**src/rtl/aes_pkg.sv**
```systemverilog
// Shared AES datapath definitions for the ShiftRows/MixColumns round stage.
// Contents:
//   - state_t / column_t    128-bit state and 32-bit column types
//   - StIdle/StCol/StDone   FSM state encoding (2 bits)
//   - MixCoef / InvMixCoef  first row of the (Inv)MixColumns circulant matrix
//   - byte_lsb()            LSB bit position of state byte (row, col)
//   - xtime() / gf_mul()    GF(2^8) arithmetic modulo x^8+x^4+x^3+x+1
package aes_pkg;

  typedef logic [127:0] state_t;
  typedef logic [31:0]  column_t;

  localparam logic [1:0] StIdle = 2'd0;
  localparam logic [1:0] StCol  = 2'd1;
  localparam logic [1:0] StDone = 2'd2;

  // Coefficient for a_j in output row i is byte ((j - i) mod 4), MSB byte first.
  localparam logic [31:0] MixCoef    = 32'h0203_0101;
  localparam logic [31:0] InvMixCoef = 32'h0e0b_0d09;

  // Byte k = 4*col + row lives at state[127-8k -: 8], i.e. LSB at 120-8k.
  function automatic int unsigned byte_lsb(input int unsigned row, input int unsigned col);
    return 120 - 8 * (4 * col + row);
  endfunction

  function automatic logic [7:0] xtime(input logic [7:0] a);
    return {a[6:0], 1'b0} ^ (a[7] ? 8'h1b : 8'h00);
  endfunction

  // Shift-and-add multiply; folds to a few XORs when b is a constant.
  function automatic logic [7:0] gf_mul(input logic [7:0] a, input logic [7:0] b);
    logic [7:0] p;
    logic [7:0] t;
    p = '0;
    t = a;
    for (int unsigned i = 0; i < 8; i++) begin
      if (b[i]) p ^= t;
      t = xtime(t);
    end
    return p;
  endfunction

endpackage

```
**src/rtl/mix_column_unit.sv**
```systemverilog
// Combinational MixColumns of one 32-bit column (byte 0 in bits 31:24).
// Optional macro SMC_INVERSE_EN adds the inv_i select for InvMixColumns.
// Ports:
//   col_i  in  32  column a0..a3
//   inv_i  in  1   select InvMixColumns (only with SMC_INVERSE_EN)
//   col_o  out 32  column b0..b3
module mix_column_unit
  import aes_pkg::*;
(
  input  logic [31:0] col_i,
`ifdef SMC_INVERSE_EN
  input  logic        inv_i,
`endif
  output logic [31:0] col_o
);

  logic [31:0] coef;
  logic [7:0]  acc;

  always_comb begin
`ifdef SMC_INVERSE_EN
    coef = inv_i ? InvMixCoef : MixCoef;
`else
    coef = MixCoef;
`endif
    col_o = '0;
    acc   = '0;
    for (int unsigned i = 0; i < 4; i++) begin
      acc = '0;
      for (int unsigned j = 0; j < 4; j++) begin
        acc ^= gf_mul(col_i[31 - 8 * j -: 8], coef[31 - 8 * ((j + 4 - i) % 4) -: 8]);
      end
      col_o[31 - 8 * i -: 8] = acc;
    end
  end

endmodule

```
**src/rtl/shift_mix_columns.sv**
```systemverilog
// AES round stage after SubBytes: ShiftRows then MixColumns, one column per
// clock, with a one-cycle Ry_SMC pulse when Out_SMC is updated.
// Optional macro SMC_INVERSE_EN adds Inv_SMC and the inverse datapath
// (InvMixColumns per column, then InvShiftRows on completion).
// Ports:
//   Clk       in  1    rising-edge clock
//   Rst_n     in  1    asynchronous active-low reset
//   En_SMC    in  1    start request, sampled only when idle
//   Last_SMC  in  1    final round: skip MixColumns
//   Inv_SMC   in  1    inverse mode (only with SMC_INVERSE_EN)
//   In_SMC    in  128  input state
//   Out_SMC   out 128  result, held until the next completion
//   Ry_SMC    out 1    one-cycle pulse: Out_SMC valid
//   Busy_SMC  out 1    high whenever not idle
module shift_mix_columns
  import aes_pkg::*;
(
  input  logic         Clk,
  input  logic         Rst_n,
  input  logic         En_SMC,
  input  logic         Last_SMC,
`ifdef SMC_INVERSE_EN
  input  logic         Inv_SMC,
`endif
  input  logic [127:0] In_SMC,
  output logic [127:0] Out_SMC,
  output logic         Ry_SMC,
  output logic         Busy_SMC
);

  logic [1:0] fsm_q, fsm_d;
  logic [1:0] col_q, col_d;
  state_t     state_q, state_d;
  state_t     out_q, out_d;
  logic       ry_q, ry_d;
  column_t    col_sel, col_mixed;

  function automatic state_t shift_rows(input state_t s);
    state_t r;
    r = '0;
    for (int unsigned row = 0; row < 4; row++) begin
      for (int unsigned col = 0; col < 4; col++) begin
        r[byte_lsb(row, col) +: 8] = s[byte_lsb(row, (col + row) % 4) +: 8];
      end
    end
    return r;
  endfunction

`ifdef SMC_INVERSE_EN
  logic inv_q, inv_d;

  function automatic state_t inv_shift_rows(input state_t s);
    state_t r;
    r = '0;
    for (int unsigned row = 0; row < 4; row++) begin
      for (int unsigned col = 0; col < 4; col++) begin
        r[byte_lsb(row, col) +: 8] = s[byte_lsb(row, (col + 4 - row) % 4) +: 8];
      end
    end
    return r;
  endfunction
`endif

  always_comb begin
    col_sel = '0;
    unique case (col_q)
      2'd0: col_sel = state_q[127:96];
      2'd1: col_sel = state_q[95:64];
      2'd2: col_sel = state_q[63:32];
      2'd3: col_sel = state_q[31:0];
    endcase
  end

  mix_column_unit u_mix (
    .col_i (col_sel),
`ifdef SMC_INVERSE_EN
    .inv_i (inv_q),
`endif
    .col_o (col_mixed)
  );

  always_comb begin
    fsm_d   = fsm_q;
    col_d   = col_q;
    state_d = state_q;
    out_d   = out_q;
    ry_d    = 1'b0;
`ifdef SMC_INVERSE_EN
    inv_d   = inv_q;
`endif
    unique case (fsm_q)
      StIdle: begin
        if (En_SMC) begin
`ifdef SMC_INVERSE_EN
          inv_d   = Inv_SMC;
          // Inverse mode unshifts at the end, after InvMixColumns.
          state_d = Inv_SMC ? In_SMC : shift_rows(In_SMC);
`else
          state_d = shift_rows(In_SMC);
`endif
          if (Last_SMC) begin
            fsm_d = StDone;
          end else begin
            col_d = 2'd0;
            fsm_d = StCol;
          end
        end
      end
      StCol: begin
        unique case (col_q)
          2'd0: state_d[127:96] = col_mixed;
          2'd1: state_d[95:64]  = col_mixed;
          2'd2: state_d[63:32]  = col_mixed;
          2'd3: state_d[31:0]   = col_mixed;
        endcase
        // Wraps 3 -> 0 as the FSM leaves for DONE.
        col_d = col_q + 2'd1;
        if (col_q == 2'd3) fsm_d = StDone;
      end
      StDone: begin
`ifdef SMC_INVERSE_EN
        out_d = inv_q ? inv_shift_rows(state_q) : state_q;
`else
        out_d = state_q;
`endif
        ry_d  = 1'b1;
        fsm_d = StIdle;
      end
      default: fsm_d = StIdle;
    endcase
  end

  always_ff @(posedge Clk or negedge Rst_n) begin
    if (!Rst_n) begin
      fsm_q   <= StIdle;
      col_q   <= 2'd0;
      state_q <= '0;
      out_q   <= '0;
      ry_q    <= 1'b0;
    end else begin
      fsm_q   <= fsm_d;
      col_q   <= col_d;
      state_q <= state_d;
      out_q   <= out_d;
      ry_q    <= ry_d;
    end
  end

`ifdef SMC_INVERSE_EN
  always_ff @(posedge Clk or negedge Rst_n) begin
    if (!Rst_n) inv_q <= 1'b0;
    else        inv_q <= inv_d;
  end
`endif

  assign Out_SMC  = out_q;
  assign Ry_SMC   = ry_q;
  assign Busy_SMC = (fsm_q != StIdle);

endmodule
```
**config.mk**
```make
export PLATFORM = asap7
export DESIGN_NAME = shift_mix_columns
export DESIGN_NICKNAME = d
export VERILOG_FILES = /design/src/rtl/aes_pkg.sv /design/src/rtl/mix_column_unit.sv /design/src/rtl/shift_mix_columns.sv
export SDC_FILE = /design/constraint.sdc
export NUM_CORES = 1
export LEC_CHECK = 0
export BUFFER_PORTS_ARGS = -buffer_cell BUFx3_ASAP7_75t_R
export CAP_MARGIN = 20
export CORE_MARGIN = 3
export CORE_UTILIZATION = 58
export CORNER = BC
export CTS_CLUSTER_DIAMETER = 10
export DETAILED_ROUTE_END_ITERATION = 10
export GPL_TIMING_DRIVEN = 0
export PLACE_DENSITY = 0.82
export SYNTH_ARGS = -nofsm -noshare
export SYNTH_HDL_FRONTEND = slang
export SYNTH_SLANG_ARGS = --single-unit
```
**constraint.sdc**
```tcl
# times in ps, capacitances in fF
create_clock -name Clk -period 300 [get_ports Clk]
set_input_delay 60 -clock Clk [delete_from_list [all_inputs] [get_ports Clk]]
set_output_delay 60 -clock Clk [all_outputs]
set_load 2 [all_outputs]
```
==> results.cfg <==
[cts]
cts-root-buf = BUFx4
h-tree-depth = 1
clock_path_buffers = 3
clkSinkCount = 261
clock_latency_ps = 80
cts_tree = built
numCtsBuffers = 31
cts.clk_slew.worst_paths_ps = 13

[floorplan]
io_pins = 262
die_y_um = 25.6
die-width_um = 25.6
initial_core_util_pct = 59.3
die_area_um2 = 653
core_um2 = 374
fp-row-count = 71

[global_routing]
grtUsageTotal_pct = 12.2
grt_pass1_vias = 15200
grt_overflow = 0
grt_pass1_wl_um = 9640
grt_max_degree = 82

[sta]
fin_crit_sh_pct = 97.6
worst_pin_slew_ps = 196
skew_ps = 7.30
min_period_ps = 293
rsz0062_at_grt = no
timing.fmax_mhz = 3420
max_slew_margin_pct = 38.9
setup_viol = 0
hold_viol = 0
drv_slew = 0

[worst_setup_path]
cp.arrival_ps = 233
rr_endpoint = state_q[86]$_DFFE_PN0P_
r2r_slack_ps = 15
path_cells = BUFx3 > BUFx2 > NAND2x1 > BUFx3
slowest_stage = DFFASRHQNx1
cp_common_cell = BUFx3
cp_max_fo = 10
start_kind = register
rr_worst_depth = 8
slowest_delay_ps = 55
crit_required_ps = 240
endpoint = Busy_SMC
rr_startpoint = col_q[1]$_DFFE_PN0P_
critPathCaptureType = primary output
cp-startpoint = fsm_q[1]$_DFFE_PN0P_
critPathKind = register to primary output

[job]
maxCapViolCount = 0

[finish]
multi_input_area_um2 = 99.5
areaGrowthSynthToFinish_pct = 22.0
layout_common_cells = INVx1 (320), BUFx3 (263), DFFASRHQNx1 (261), TIEHIx1 (261), OR3x1 (191)
antennaDiodeCount = 0
ff_latch_area_um2 = 98.9
fill_cells = 1913
final_common_cell = INVx1
nNetsFinal = 2209
layout-drive-gt1-share_pct = 33.9
fin_area_um2 = 270

[placed_design]
placed_area_um2 = 261
dp_hpwl_um = 5510
place.gp.congestion = 0.622
portBuffers = 261

[logic_synthesis]
synth_area_um2 = 222
ys_top_cells_by_area = DFFASRHQNx1 (45%), AOI221x1 (11%), OR3x1 (7.5%), INVx1 (6.3%), OA21x2 (5.9%)
ys_types = 25
synth_warnings = 1
yosysTopAreaCell = DFFASRHQNx1
synth_seq_area_share_pct = 44.6
syn_inst = 1511
avgSynthCellArea_um2 = 0.147
ys_ff_latch = 261
yosysTopAreaCellShare_pct = 44.6

[routing]
final_antenna_net_count = 0
drc = 0
avgViaCountPerCell = 7.67
wl_um = 6850
via_count = 17200
drtIter0Drc = 445
post_drt_wl_per_cell_um = 3.06
first_pass_iters = 4

[outcome]
status = finished, final reports clean

[hold_path]
hp-class = input port to register
hold_depth = 4
metal layers:
metal	up-vias	routed length, µm	GRT usage, %
M1	5768	-	-
M2	9345	1910	25.3
M3	1756	3170	23.8
M4	309	1260	5.35
M5	4	508	5.43
M6	0	0	0
M7	-	0	0
kinds of logic (layout without fill, tap and decap cells):
| group | after synthesis | in the layout | synth area share, % |
|---|---|---|---|
| compound gates | 337 | 337 | 21.6 |
| xor+xnor | 108 | 108 | 8.14 |
| simple gates | 372 | 372 | 15.1 |
| flops | 261 | 261 | 44.6 |
| other cells | 1 | 261 | 0.0197 |
| buf+inv | 432 | 759 | 10.5 |
state kept, by name (all words and copies together) (netlist names):
signal and flops:
Out_SMC 128, Ry_SMC 1, col_q 2, fsm_q 2, state_q 128
critical path, delay by kind of cell (launching register included):
kind / cells / cell delay (ps)
buf+inv: 3 / 75
flops: 1 / 55
simple gates: 1 / 17
layout make-up:
type                            count  share of cell area [%]
Tap cell                          142                    1.53
Buffer                            112                    3.42
Sequential cell                   261                    36.6
Multi-Input combinational cell    817                    36.8
Tie cell                          261                    4.22
Inverter                          320                    5.18
Clock inverter                      2                   0.146
Clock buffer                       52                    3.07
Timing Repair Buffer              273                    9.06
repair_timing:
item	CTS	global route
resized for setup	0	1
endpoints found under the hold margin	46	1
hold buffers	7	1
setup endpoints to repair	0	1
setup buffers	0	1
cells in the mapped netlist:
cell,n
XOR2x1,5
AND3x1,12
AND4x1,2
OAI21x1,7
XOR2x2,5
AO21x1,8
NOR2x2,17
OA211x2,64
NOR2x1,15
AOI221x1,122
DFFASRHQNx1,261
XNOR2x1,45
TIEHIx1,1
OR3x1,191
BUFx4f,4
AOI21x1,7
XNOR2x2,53
INVx1,320
AND2x2,4
NAND2x1,131
BUFx12f,2
BUFx3,1
BUFx2,98
BUFx6f,7
OA21x2,129
how the worst min path moves through the flow:
stage	startpoint	slack, ps	to
6_report	In_SMC[27]	5	state_q[27]$_DFFE_PN0P_
5_1_grt	In_SMC[27]	0.5	state_q[27]$_DFFE_PN0P_
4_1_cts	In_SMC[26]	1	state_q[26]$_DFFE_PN0P_
3_5_place_dp	state_q[22]$_DFFE_PN0P_	45	state_q[22]$_DFFE_PN0P_
3_3_place_gp	state_q[74]$_DFFE_PN0P_	45	state_q[74]$_DFFE_PN0P_
2_1_floorplan	Rst_n	43	Out_SMC[0]$_DFFE_PN0P_
per-stage QoR:
stage	setup slack, ps	util (%)	TNS (ps)	hold WS, ps	cells
finish	7.29	72.4	0	4.64	2240
floorplan	66.6	-	0	43.1	1771
global route	1.91	72.4	0	0.453	2240
detailed placement	26.4	69.9	0	44.6	2177
CTS	0.942	72.3	0	1.02	2238
global placement	-3.76	69.6	-143	45.0	2174
Power is left out: the tool's default activity adds up to more than one toggle a clock period on the data nets, which glitch-free logic cannot reach.
